$ cat src/rtl/h_secded_dec_pipe.sv
// ---------------------------------------------------------------------------
// h_secded_dec_pipe
//   Two-stage pipelined extended-Hamming (SECDED) decoder for full-length
//   codes of N = 2**P_R bits carrying K = N-P_R-1 data bits. Placed between
//   a read port and its consumer with valid/ready on both sides. Corrects
//   single-bit errors, flags double-bit errors, reports the corrected bit
//   index and keeps saturating counters of corrected/uncorrectable words.
//
//   Codeword layout: bit 0 overall parity, bits 1,2,4,.. Hamming checks,
//   data bits in the remaining positions ascending (data[0] at bit 3).
//
// Ports
//   i_Clk        clock, rising edge
//   i_Rst        synchronous active-high reset, highest priority
//   i_Valid      input codeword valid
//   o_Ready      decoder accepts a codeword this cycle
//   i_CodeWord   received codeword (N bits)
//   o_Valid      decoded result valid
//   i_Ready      consumer accepts the result this cycle
//   o_DecodWord  decoded / corrected data (K bits)
//   o_ErrorC     single error corrected
//   o_ErrorD     uncorrectable error detected
//   o_ErrPos     codeword index that was corrected, 0 otherwise
//   i_CntClr     synchronous clear of both counters
//   o_CntC       saturating count of corrected words delivered
//   o_CntD       saturating count of uncorrectable words delivered
// ---------------------------------------------------------------------------
module h_secded_dec_pipe #(
  parameter int  P_R     = 5,
  parameter int  P_CNT_W = 16,
  localparam int N       = 2**P_R,
  localparam int K       = N - P_R - 1
) (
  input  logic               i_Clk,
  input  logic               i_Rst,
  input  logic               i_Valid,
  output logic               o_Ready,
  input  logic [N-1:0]       i_CodeWord,
  output logic               o_Valid,
  input  logic               i_Ready,
  output logic [K-1:0]       o_DecodWord,
  output logic               o_ErrorC,
  output logic               o_ErrorD,
  output logic [P_R-1:0]     o_ErrPos,
  input  logic               i_CntClr,
  output logic [P_CNT_W-1:0] o_CntC,
  output logic [P_CNT_W-1:0] o_CntD
);

  // XOR of the indices of every set bit in positions 1..N-1.
  function automatic logic [P_R-1:0] calc_syndrome(input logic [N-1:0] cw);
    logic [P_R-1:0] s;
    s = '0;
    for (int i = 1; i < N; i++) begin
      if (cw[i]) s = s ^ P_R'(i);
    end
    return s;
  endfunction

  // Gather the non-power-of-two positions (from bit 3 upward) into data.
  function automatic logic [K-1:0] extract_data(input logic [N-1:0] cw);
    logic [K-1:0] d;
    int           j;
    d = '0;
    j = 0;
    for (int i = 3; i < N; i++) begin
      if ((i & (i - 1)) != 0) begin
        d[j] = cw[i];
        j++;
      end
    end
    return d;
  endfunction

  // Counter increment that sticks at all-ones instead of wrapping.
  function automatic logic [P_CNT_W-1:0] sat_inc(input logic [P_CNT_W-1:0] c);
    if (&c) return c;
    return c + P_CNT_W'(1);
  endfunction

  // One advance enable for the whole pipe: it moves whenever the output
  // register is empty or is being drained this cycle.
  logic adv_en;
  logic xfer_out;

  logic           vld_p1_q;
  logic [N-1:0]   cw_p1_q;
  logic [P_R-1:0] syn_p1_q;
  logic           par_p1_q;

  logic           vld_p2_q;
  logic [K-1:0]   data_p2_q, data_p2_d;
  logic           errc_p2_q, errc_p2_d;
  logic           errd_p2_q, errd_p2_d;
  logic [P_R-1:0] pos_p2_q, pos_p2_d;
  logic [N-1:0]   corr_cw;

  logic [P_CNT_W-1:0] cnt_c_q, cnt_c_d;
  logic [P_CNT_W-1:0] cnt_d_q, cnt_d_d;

  assign adv_en   = !vld_p2_q || i_Ready;
  assign o_Ready  = adv_en;
  assign xfer_out = vld_p2_q && i_Ready;

  // ---- stage 1: capture codeword, syndrome and overall parity ----
  always_ff @(posedge i_Clk) begin
    if (i_Rst) begin
      vld_p1_q <= 1'b0;
    end else if (adv_en) begin
      vld_p1_q <= i_Valid;
    end
  end

  always_ff @(posedge i_Clk) begin
    if (adv_en) begin
      cw_p1_q  <= i_CodeWord;
      syn_p1_q <= calc_syndrome(i_CodeWord);
      par_p1_q <= ^i_CodeWord;
    end
  end

  // Odd overall parity means exactly one flipped bit, located at the
  // syndrome (syndrome 0 points at the parity bit itself). Even parity with
  // a nonzero syndrome is an uncorrectable pair; data passes through as is.
  always_comb begin
    corr_cw = cw_p1_q;
    if (par_p1_q) corr_cw[syn_p1_q] = ~cw_p1_q[syn_p1_q];
    data_p2_d = extract_data(corr_cw);
    errc_p2_d = par_p1_q;
    errd_p2_d = !par_p1_q && (syn_p1_q != '0);
    pos_p2_d  = par_p1_q ? syn_p1_q : '0;
  end

  // ---- stage 2: corrected data and error flags ----
  // Result registers only reload on a real word, so a bubble leaves the last
  // result parked behind o_Valid=0.
  always_ff @(posedge i_Clk) begin
    if (i_Rst) begin
      vld_p2_q  <= 1'b0;
      data_p2_q <= '0;
      errc_p2_q <= 1'b0;
      errd_p2_q <= 1'b0;
      pos_p2_q  <= '0;
    end else if (adv_en) begin
      vld_p2_q <= vld_p1_q;
      if (vld_p1_q) begin
        data_p2_q <= data_p2_d;
        errc_p2_q <= errc_p2_d;
        errd_p2_q <= errd_p2_d;
        pos_p2_q  <= pos_p2_d;
      end
    end
  end

  // Counters advance only when a flagged word is actually handed over;
  // a clear request overrides a simultaneous increment.
  always_comb begin
    cnt_c_d = cnt_c_q;
    cnt_d_d = cnt_d_q;
    if (i_CntClr) begin
      cnt_c_d = '0;
      cnt_d_d = '0;
    end else if (xfer_out) begin
      if (errc_p2_q) cnt_c_d = sat_inc(cnt_c_q);
      if (errd_p2_q) cnt_d_d = sat_inc(cnt_d_q);
    end
  end

  always_ff @(posedge i_Clk) begin
    if (i_Rst) begin
      cnt_c_q <= '0;
      cnt_d_q <= '0;
    end else begin
      cnt_c_q <= cnt_c_d;
      cnt_d_q <= cnt_d_d;
    end
  end

  assign o_Valid     = vld_p2_q;
  assign o_DecodWord = data_p2_q;
  assign o_ErrorC    = errc_p2_q;
  assign o_ErrorD    = errd_p2_q;
  assign o_ErrPos    = pos_p2_q;
  assign o_CntC      = cnt_c_q;
  assign o_CntD      = cnt_d_q;

endmodule

$ cat config.mk
export PLATFORM = asap7
export DESIGN_NAME = h_secded_dec_pipe
export DESIGN_NICKNAME = d
export VERILOG_FILES = /design/src/rtl/h_secded_dec_pipe.sv
export SDC_FILE = /design/constraint.sdc
export NUM_CORES = 1
export LEC_CHECK = 0
export BUFFER_PORTS_ARGS = -buffer_cell BUFx2_ASAP7_75t_R
export CELL_PAD_IN_SITES_DETAIL_PLACEMENT = 2
export CELL_PAD_IN_SITES_GLOBAL_PLACEMENT = 2
export CORE_UTILIZATION = 33
export CORNER = TC
export CTS_CLUSTER_DIAMETER = 25
export DETAILED_ROUTE_END_ITERATION = 8
export PLACE_DENSITY = 0.81
export SLEW_MARGIN = 40
export SYNTH_ARGS = -nofsm -noshare
export SYNTH_HDL_FRONTEND = slang
export SYNTH_SLANG_ARGS = --single-unit
$ cat constraint.sdc
# times in ps, capacitances in fF
create_clock -name i_Clk -period 255 [get_ports i_Clk]
set_input_delay 12.75 -clock i_Clk [delete_from_list [all_inputs] [get_ports i_Clk]]
set_output_delay 12.75 -clock i_Clk [all_outputs]
set_load 0.5 [all_outputs]
==> results of run 1 <==
## what timing repair did
item,CTS,global route
hold endpoints to repair,49,0
pin swaps,25,22
resized for setup,6,10
gates cloned,0,2
setup buffers,12,19
hold buffers,96,0
endpoints found under the setup margin,50,71
## per-layer routing
| metal | GRT usage | vias to the layer above | part of all wire |
|---|---|---|---|
| M4 | 0.01901 | 69 | 0.053 |
| M3 | 0.2180 | 268 | 0.54 |
| M7 | 0 | - | 0 |
| M5 | 0.01755 | 0 | 0.024 |
| M1 | - | 2832 | - |
| M6 | 0 | 0 | 0 |
| M2 | 0.1964 | 3927 | 0.38 |
## cell families after synthesis
kind of cell,Yosys count,synth area share
compound gates,165,0.2000
xor+xnor,73,0.1356
buf+inv,139,0.09040
flops,105,0.3542
simple gates,211,0.2198
## worst max-delay path by stage
stage	start	end	slack [ps]	cells past startpoint
floorplan	syn_p1_q[1]$_DFFE_PP_	o_DecodWord[14]$_SDFFE_PP0P_	-38	10
global placement	syn_p1_q[1]$_DFFE_PP_	o_DecodWord[15]$_SDFFE_PP0P_	-38	9
detailed placement	syn_p1_q[1]$_DFFE_PP_	o_DecodWord[22]$_SDFFE_PP0P_	-42	9
CTS	syn_p1_q[1]$_DFFE_PP_	o_DecodWord[15]$_SDFFE_PP0P_	-48	9
global route	syn_p1_q[1]$_DFFE_PP_	o_DecodWord[13]$_SDFFE_PP0P_	-69	9
finish	syn_p1_q[1]$_DFFE_PP_	o_DecodWord[13]$_SDFFE_PP0P_	-62	9
## where the power goes
part / switching [mW] / total [mW] / internal, mW
combinational: 0.393 / 0.812 / 0.419
sequential: 0.0281 / 0.572 / 0.544
clock: 0.188 / 0.345 / 0.157
## critical path, delay by kind of cell (launching register included)
kind / cells / cell delay, ps
buffers and inverters: 2 / 57
and+or+nand+nor: 4 / 117
DFF: 1 / 65
AOI/OAI and AO/OA: 3 / 62
## flip-flops by register name, summed over array words and instances, names as in the netlist
| signal | count |
|---|---|
| cw_p1_q | 32 |
| o_DecodWord | 26 |
| syn_p1_q | 5 |
| o_ErrPos | 5 |
| o_ErrorC | 1 |
| o_CntD | 16 |
| o_ErrorD | 1 |
| errc_p2_d | 1 |
| o_Valid | 1 |
| vld_p1_q | 1 |
| o_CntC | 16 |
## through the flow
step	hold slack (ps)	utilization
after floorplan	20.95	-
after global placement	39.91	0.4055
after detailed placement	40.34	0.4055
after CTS	0.001936	0.4474
after global routing	1.083	0.4559
final	2.548	0.4559
## cells in the final DEF (no fill, tap or decap), types with 9 or more instances in the layout
cell type / netlist / final
BUFx3: 2 / 119
AND3x1: 12 / 12
BUFx4: 0 / 9
OR3x1: 40 / 39
OA21x2: 12 / 12
DFFHQNx1: 105 / 105
XNOR2x2: 59 / 59
AND2x2: 40 / 40
INVx1: 103 / 101
AOI21x1: 31 / 31
BUFx6f: 4 / 13
AO21x1: 65 / 64
BUFx2: 27 / 199
OA211x2: 20 / 20
XOR2x2: 13 / 13
OAI21x1: 35 / 35
NOR2x1: 42 / 41
NAND2x1: 53 / 53
## final cells by class
type                       instances  area [um^2]  area share
multi-input combinational        449        48.10      0.4102
tap                              118        3.441     0.02934
timing repair buffer             334        27.94      0.2382
clock buffer                      12        1.866     0.01591
clock inverter                     4       0.6561    0.005595
sequential                       105        30.62      0.2611
inverter                         104        4.651     0.03966
==> results.sh, run 1 <==
export IMPL_initial_core_util=0.3361
export IMPL_syn_nets=730
export IMPL_clock_sinks=105
export IMPL_grt_usage=0.09410
export IMPL_hold_end="cw_p1_q[18]$_DFFE_PP_"
export IMPL_reg2reg_to="o_DecodWord[13]$_SDFFE_PP0P_"
export IMPL_yosys_warnings=1
export IMPL_yosysMostFrequentCell="DFFHQNx1"
export IMPL_finalClockSkew_ps=7.800
export IMPL_rsz0062_at_grt="true"
export IMPL_cts_max_level=3
export IMPL_end_kind="flop"
export IMPL_regToRegStartpoint="syn_p1_q[1]$_DFFE_PP_"
export IMPL_cts_root_buf="BUFx4"
export IMPL_dp_hpwl_um=1683
export IMPL_drc=0
export IMPL_worst_slew_pin_slew_ps=94.86
export IMPL_yosysTopAreaCell="DFFHQNx1"
export IMPL_grt_overflow=0
export IMPL_drtAntennaViolNets=0
export IMPL_drv_slew=0
export IMPL_powerDensity_nw_per_um2=14750
export IMPL_drv_cap=0
export IMPL_syn_mean_instance_area_um2=0.1247
export IMPL_critPathMaxFanout=17
export IMPL_pre_cts_slack_ps=-41.65
export IMPL_grt_pass1_wl_um=3891
export IMPL_die_w_um=18.18
export IMPL_cts_tree="built"
export IMPL_ys_seq_area_frac=0.3542
export IMPL_finalWeightedCongestion=0.5313
export IMPL_holdCritStartpoint="i_CodeWord[18]"
export IMPL_cp_arrival_ps=380
export IMPL_max_slew_margin=0.7036
export IMPL_synth_area_leaders="DFFHQNx1 (35%), XNOR2x2 (11%), AO21x1 (6.6%)"
export IMPL_core_area_um2=257.2
export IMPL_drive_gt1_frac=0.5079
export IMPL_ioPinCount=104
export IMPL_syn_area_um2=86.45
export IMPL_dpl_cell_area_um2=104.3
export IMPL_grt_pass1_vias=7252
export IMPL_setup_viol=53
export IMPL_cp_slowest_cell="DFFHQNx1"
export IMPL_peakVddDrop_v=0.005662
export IMPL_nFillCells=1689
export IMPL_path_cells="BUFx6f > NAND2x1 > OA211x2 > OR3x1 > AND4x1 > AND4x2 > BUFx6f > AO21x1 > AOI21x1"
export IMPL_min_period_ps=317.3
export IMPL_fmax_ghz=3.152
export IMPL_m2Wirelength_um=1013
export IMPL_final_nets=1040
export IMPL_critPathKind="reg2reg"
export IMPL_tns_ps=-1885
export IMPL_syn_inst=693
export IMPL_syn_to_final_growth_pct=35.66
export IMPL_clk_pin_slew_worst_paths_ps=36
export IMPL_post_place_cells=985
export IMPL_crit_top_cell="BUFx6f"
export IMPL_status="complete, but fails checks"
export IMPL_cp_required_ps=317
export IMPL_violations="negative setup slack"
export IMPL_wirelength_um=2662
export IMPL_design_die_area_um2=330.7
export IMPL_routed_via_density=6.302
export IMPL_num_vias=7096
export IMPL_wl_m4_um=142
export IMPL_async_flop_share=0
export IMPL_final_hold_violation_count=0
export IMPL_synth_cell_types=31
export IMPL_synthFlopType="DFFHQNx1"
export IMPL_cts_buffers=9
export IMPL_cpPeakStageDelay_ps=65
export IMPL_row_count=59
export IMPL_synthDominantCellAreaShare=0.3542
export IMPL_fin_area_um2=117.3
export IMPL_period_share=1.244
export IMPL_r2r_slack_ps=-62
export IMPL_antenna_diode_count=0
export IMPL_hp_class="in2reg"
export IMPL_die_y_um=18.18
export IMPL_cp_start_kind="flop"
export IMPL_m3_length_um=1442
export IMPL_ys_ff_latch=105
export IMPL_setup_ws_ps=-62.29
export IMPL_drt_pass1_iter_count=3
export IMPL_synth_top_cells_by_count="DFFHQNx1 (105), INVx1 (103), AO21x1 (65)"
export IMPL_wl_per_cell_um=2.364
export IMPL_reg2regPathDepth=9
export IMPL_dr_first_iter_drc_count=71
export IMPL_hold_depth=4
export IMPL_p_leak_nw=117.9
export IMPL_clockBufferDepth=2
export IMPL_finalPower_mw=1.729
export IMPL_port_buffers=103
export IMPL_clk_latency_ps=71
export IMPL_fin_cells=1126
export IMPL_grt_max_degree=45
(Power assumes the default switching activity.)
==> run 2, diff against run 1 <==
--- a/config.mk
+++ b/config.mk
@@ -8,11 +8,11 @@
 export BUFFER_PORTS_ARGS = -buffer_cell BUFx2_ASAP7_75t_R
 export CELL_PAD_IN_SITES_DETAIL_PLACEMENT = 2
 export CELL_PAD_IN_SITES_GLOBAL_PLACEMENT = 2
-export CORE_UTILIZATION = 33
+export CORE_UTILIZATION = 30
 export CORNER = TC
 export CTS_CLUSTER_DIAMETER = 25
 export DETAILED_ROUTE_END_ITERATION = 8
-export PLACE_DENSITY = 0.81
+export PLACE_DENSITY = 0.76
 export SLEW_MARGIN = 40
 export SYNTH_ARGS = -nofsm -noshare
 export SYNTH_HDL_FRONTEND = slang
==> constraint.sdc (replaced) <==
# times in ps, capacitances in fF
create_clock -name i_Clk -period 255 [get_ports i_Clk]
set_input_delay 0 -clock i_Clk [delete_from_list [all_inputs] [get_ports i_Clk]]
set_output_delay 0 -clock i_Clk [all_outputs]
set_load 0.5 [all_outputs]
==> run 2 against run 1 <==
  * The run still ends with negative setup slack unresolved
  * Clock skew grew 1.6 ps
  * Clock power shrank 15%
  * Critical path depth did not move
  * Design area up 1.7%
  * Combinational power is 2.7% higher
  * Sequential power hardly changed
  * Global-route usage decreased by 0.87 points
  * Non-clock buffer count grew 31
  * Sequential cell count stayed put
  * Power decreased by 1.7%
  * Die area increased by 8.9%
==> results.sh, run 2 (synthesis results as in run 1) <==
export IMPL_status="complete, but fails checks"
export IMPL_violations="negative setup slack"
export IMPL_setup_viol=46
export IMPL_dp_hpwl_um=1680
export IMPL_max_slew_margin=0.5268
export IMPL_design_die_area_um2=360.0
export IMPL_cp_arrival_ps=378
export IMPL_tns_ps=-1633
export IMPL_m3_length_um=1361
export IMPL_wl_m4_um=120
export IMPL_drv_slew=0
export IMPL_clk_pin_slew_worst_paths_ps=37
export IMPL_drc=0
export IMPL_wl_per_cell_um=2.232
export IMPL_num_vias=7178
export IMPL_drive_gt1_frac=0.5236
export IMPL_fin_cells=1163
export IMPL_min_period_ps=314.6
export IMPL_largest_reg_flops=32
export IMPL_p_seq_frac=0.338
export IMPL_grt_pass1_wl_um=3887
export IMPL_cts_buffers=9
export IMPL_cp_start_kind="flop"
export IMPL_antenna_diode_count=0
export IMPL_period_share=1.234
export IMPL_ioPinCount=104
export IMPL_cts_tree="built"
export IMPL_final_common_cell="BUFx2"
export IMPL_post_place_cells=994
export IMPL_finalWeightedCongestion=0.5279
export IMPL_powerDensity_nw_per_um2=14250
export IMPL_peakVddDrop_v=0.006354
export IMPL_multi_input_area_um2=48.20
export IMPL_intPower_mw=1.072
export IMPL_ff_latch_area_um2=30.62
export IMPL_nFillCells=1846
export IMPL_top_register="cw_p1_q"
export IMPL_rsz0062_at_grt="true"
export IMPL_final_cell_mix="BUFx2 (234), BUFx3 (115), DFFHQNx1 (105)"
export IMPL_clockBufferDepth=2
export IMPL_end_kind="flop"
export IMPL_die_y_um=18.97
export IMPL_row_count=62
export IMPL_routed_via_density=6.172
export IMPL_critPathMaxFanout=16
export IMPL_grt_pass1_vias=7138
export IMPL_core_area_um2=282.9
export IMPL_port_buffers=103
export IMPL_grt_overflow=0
export IMPL_pwr_share_comb=0.490
export IMPL_hold_slack_ps=1.929
export IMPL_clk_latency_ps=73
export IMPL_hp_class="in2reg"
export IMPL_dr_first_iter_drc_count=93
export IMPL_drv_cap=0
export IMPL_setup_ws_ps=-59.62
export IMPL_cts_root_buf="BUFx4"
export IMPL_finalClockSkew_ps=9.374
export IMPL_clockPowerShare=0.172
export IMPL_cp_required_ps=318
export IMPL_initial_core_util=0.3055
export IMPL_grt_usage=0.08542
export IMPL_clock_sinks=105
export IMPL_final_nets=1071
export IMPL_worst_slew_pin_slew_ps=151.4
export IMPL_p_sw_mw=0.6277
export IMPL_dpl_cell_area_um2=104.5
export IMPL_critPathKind="reg2reg"
export IMPL_wirelength_um=2596
export IMPL_drt_pass1_iter_count=3
export IMPL_syn_to_final_growth_pct=38.02
export IMPL_fmax_ghz=3.178
export IMPL_p_leak_nw=117.0
export IMPL_grt_max_degree=34
export IMPL_drtAntennaViolNets=0
export IMPL_die_w_um=18.97
export IMPL_netSwitchingFraction=0.3693
export IMPL_final_hold_violation_count=0
export IMPL_finalPower_mw=1.700
export IMPL_cts_max_level=3
export IMPL_fin_area_um2=119.3
export IMPL_m2Wirelength_um=1072
## run 2: changes by cell type in the layout (fill, tap and decap cells not counted), sizes merged
| cell | previous run | this run |
|---|---|---|
| BUF | 346 | 375 |
| INV | 107 | 106 |
| CKINVDC | 1 | 4 |
## run 2: metrics by stage
step / utilization / setup slack (ps)
after CTS: 0.4150 / -46.73
final: 0.4217 / -59.62
after global placement: 0.3692 / -35.19
after global routing: 0.4217 / -67.01
after floorplan: - / -37.98
after detailed placement: 0.3692 / -39.20
## run 2: path summary, 6_finish.rpt
path                         start                           end  slack, ps  depth (start not counted)
min reg2reg  vld_p1_q$_SDFFE_PP0P_          o_Valid$_SDFFE_PP0P_         67                          1
min                 i_CodeWord[26]         cw_p1_q[26]$_DFFE_PP_          2                          5
max          syn_p1_q[1]$_DFFE_PP_  o_DecodWord[17]$_SDFFE_PP0P_        -60                          9
max reg2reg  syn_p1_q[1]$_DFFE_PP_  o_DecodWord[17]$_SDFFE_PP0P_        -60                          9
## run 2: per-layer routing
metal  up-vias  part of all wire  global-route usage
M7           -                 0                   0
M6           0                 0                   0
M5           0             0.015             0.01516
M4          53             0.046             0.01829
M3         243              0.52              0.1884
M2        3988              0.41              0.1884
M1        2894                 -                   -
## run 2: area by class of cell
type,count,area share
multi-input cells,449,0.4040
flip-flops and latches,105,0.2566
repair buffers,365,0.2484
inverters,104,0.03898
well taps,124,0.03031
clock inverters,6,0.01295
clock buffers,10,0.008677
## run 2: power groups by stage
| stage | clock (mW) | combinational [mW] | sequential, mW |
|---|---|---|---|
| 6_report | 0.292 | 0.834 | 0.574 |
| 3_5_place_dp | 0 | 0.757 | 0.594 |
| 2_1_floorplan | 0 | 0.587 | 0.588 |
| 5_1_grt | 0.311 | 0.870 | 0.577 |
| 3_3_place_gp | 0 | 0.751 | 0.592 |
| 4_1_cts | 0.294 | 0.804 | 0.572 |
## run 2: worst max-delay path, cell delays in order (launching register included)
cell      delay, ps
DFFHQNx1         72
BUFx3            36
NAND2x1          17
OA211x2          28
OR3x1            16
AND4x1           30
AND4x2           41
BUFx6f           26
AO21x1           25
AOI21x1          11
## run 2: repair_timing
item / CTS / global route
endpoints found under the hold margin: 48 / 3
hold buffers: 128 / 3
endpoints found under the setup margin: 69 / 67
setup buffers: 6 / 14
pin swaps: 17 / 16
resized for setup: 10 / 11
gates cloned: 1 / 2
==> run 3, diff against run 2 <==
--- a/config.mk
+++ b/config.mk
@@ -13,6 +13,7 @@
 export CTS_CLUSTER_DIAMETER = 25
 export DETAILED_ROUTE_END_ITERATION = 8
 export PLACE_DENSITY = 0.76
+export SETUP_SLACK_MARGIN = 30.0
 export SLEW_MARGIN = 40
 export SYNTH_ARGS = -nofsm -noshare
 export SYNTH_HDL_FRONTEND = slang
==> run 3 against run 2 <==
  * The run still ends with negative setup slack unresolved
  * Maximum frequency up 1.7%
  * Highest routed layer unchanged
  * Design area increased by 3.3%
  * Critical endpoint is now o_DecodWord[4]$_SDFFE_PP0P_
  * Power fell by 0.50%
  * Sequential power barely moved
  * Utilization increased by 1.4 points
  * Sequential share of layout area fell by 0.81 points
  * Combinational power fell by 2%
==> results.sh, run 3 (synthesis results as in run 1) <==
export IMPL_path_cells="BUFx3 > NAND2x1 > OA211x2 > OR3x1 > OA21x2 > AND4x2 > BUFx3 > AO21x1 > AOI21x1"
export IMPL_finalClockSkew_ps=7.591
export IMPL_multi_input_area_um2=49.19
export IMPL_fin_cells=1160
export IMPL_critPathKind="reg2reg"
export IMPL_drv_cap=0
export IMPL_finalWeightedCongestion=0.5160
export IMPL_clockBufferDepth=2
export IMPL_grt_max_degree=34
export IMPL_drv_slew=0
export IMPL_die_y_um=18.97
export IMPL_cts_max_level=3
export IMPL_grt_util_m4=0.01797
export IMPL_status="complete, but fails checks"
export IMPL_period_share=1.213
export IMPL_powerDensity_nw_per_um2=13730
export IMPL_max_slew_margin=0.5181
export IMPL_crit_buf_inv=2
export IMPL_hold_slack_ps=2.796
export IMPL_final_nets=1069
export IMPL_drtAntennaViolNets=0
export IMPL_clock_sinks=105
export IMPL_crit_top_cell="BUFx3"
export IMPL_grt_busiest_layer="M3"
export IMPL_critPathMaxFanout=16
export IMPL_drc=0
export IMPL_fmax_ghz=3.233
export IMPL_cts_tree="built"
export IMPL_num_vias=7242
export IMPL_initial_core_util=0.3055
export IMPL_violations="negative setup slack"
export IMPL_die_w_um=18.97
export IMPL_cts_buffers=9
export IMPL_use_m2=0.1817
export IMPL_wl_per_cell_um=2.332
export IMPL_post_place_cells=982
export IMPL_rsz0062_at_grt="true"
export IMPL_drt_pass1_iter_count=4
export IMPL_cp_arrival_ps=362
export IMPL_clk_pin_slew_worst_paths_ps=36
export IMPL_clk_latency_ps=72
export IMPL_setup_viol=52
export IMPL_min_period_ps=309.3
export IMPL_cp_required_ps=308
export IMPL_largest_reg_flops=32
export IMPL_gr_usage_m3=0.1886
export IMPL_peakVddDrop_v=0.005994
export IMPL_dr_first_iter_drc_count=99
export IMPL_core_area_um2=282.9
export IMPL_dp_hpwl_um=1645
export IMPL_final_common_cell="BUFx2"
export IMPL_final_cell_mix="BUFx2 (220), DFFHQNx1 (105), BUFx3 (105)"
export IMPL_ff_latch_area_um2=30.62
export IMPL_grt_pass1_vias=7242
export IMPL_antenna_diode_count=0
export IMPL_grt_usage=0.08446
export IMPL_worst_slew_pin_slew_ps=154.2
export IMPL_top_register="cw_p1_q"
export IMPL_cts_root_buf="BUFx4"
export IMPL_end_kind="flop"
export IMPL_hp_class="in2reg"
export IMPL_p_leak_nw=130.0
export IMPL_syn_to_final_growth_pct=42.52
export IMPL_drive_gt1_frac=0.5280
export IMPL_design_die_area_um2=360.0
export IMPL_cpPeakStageDelay_ps=64
export IMPL_nFillCells=1801
export IMPL_ioPinCount=104
export IMPL_cp_start_kind="flop"
export IMPL_cp_top_family="compound AO/OA/AOI/OAI gates"
export IMPL_port_buffers=103
export IMPL_final_hold_violation_count=0
export IMPL_wirelength_um=2705
export IMPL_grt_overflow=0
export IMPL_setup_ws_ps=-54.34
export IMPL_routed_via_density=6.243
export IMPL_grt_pass1_wl_um=3829
export IMPL_cp_slowest_cell="DFFHQNx1"
export IMPL_row_count=62
run 3: per-stage QoR:
| stage | cell area [um^2] | setup slack (ps) | setup TNS (ps) | utilization | total power [mW] |
|---|---|---|---|---|---|
| floorplan | 86.43 | -37.98 | -1221 | - | 1.175 |
| global placement | 103.5 | -41.70 | -1320 | 0.3659 | 1.323 |
| detailed placement | 103.5 | -45.83 | -1468 | 0.3659 | 1.331 |
| CTS | 118.2 | -49.06 | -1408 | 0.4177 | 1.659 |
| global route | 123.2 | -61.93 | -2015 | 0.4354 | 1.746 |
| finish | 123.2 | -54.34 | -1645 | 0.4354 | 1.691 |
run 3: final cells by class:
cell class	instances	area share
Multi-Input combinational cell	449	0.3993
Clock buffer	10	0.01101
Inverter	104	0.03751
Clock inverter	5	0.007929
Tap cell	124	0.02935
Sequential cell	105	0.2485
Timing Repair Buffer	363	0.2664
run 3: worst paths after layout:
kind	start	to	slack (ps)	cells past startpoint
worst max-delay path	syn_p1_q[1]$_DFFE_PP_	o_DecodWord[4]$_SDFFE_PP0P_	-54	9
worst min-delay path	i_CodeWord[19]	cw_p1_q[19]$_DFFE_PP_	3	5
worst max register to register	syn_p1_q[1]$_DFFE_PP_	o_DecodWord[4]$_SDFFE_PP0P_	-54	9
worst min register to register	o_ErrPos[2]$_SDFFE_PP0P_	o_ErrPos[2]$_SDFFE_PP0P_	68	2
run 3: tightest hold or removal path: stages:
cell	delay (ps)
BUFx2	15
BUFx2	17
BUFx2	22
BUFx2	20
AO21x1	19
run 3: repair_timing:
item                       in CTS  in global routing
setup buffers                  20                 13
gates cloned                    3                  9
hold buffers                  117                  1
setup endpoints to repair      64                100
gates resized for setup        27                 50
pin swaps                      29                 58
hold endpoints to repair       46                  1
run 3: report_power, final:
part           leakage, nW  internal, mW  total (mW)  switching (mW)
Clock                 2.48         0.117       0.303           0.186
Combinational          104         0.422       0.817           0.395
Sequential            23.5         0.544       0.571          0.0270
Total                  130          1.08        1.69           0.608
run 3: layer usage:
layer | part of all wire | vias to the layer above | wire, um
M5 | 0.018 | 0 | 48
M4 | 0.050 | 48 | 135
M7 | 0 | - | 0
M2 | 0.39 | 4047 | 1061
M3 | 0.54 | 259 | 1460
M6 | 0 | 0 | 0
M1 | - | 2888 | -
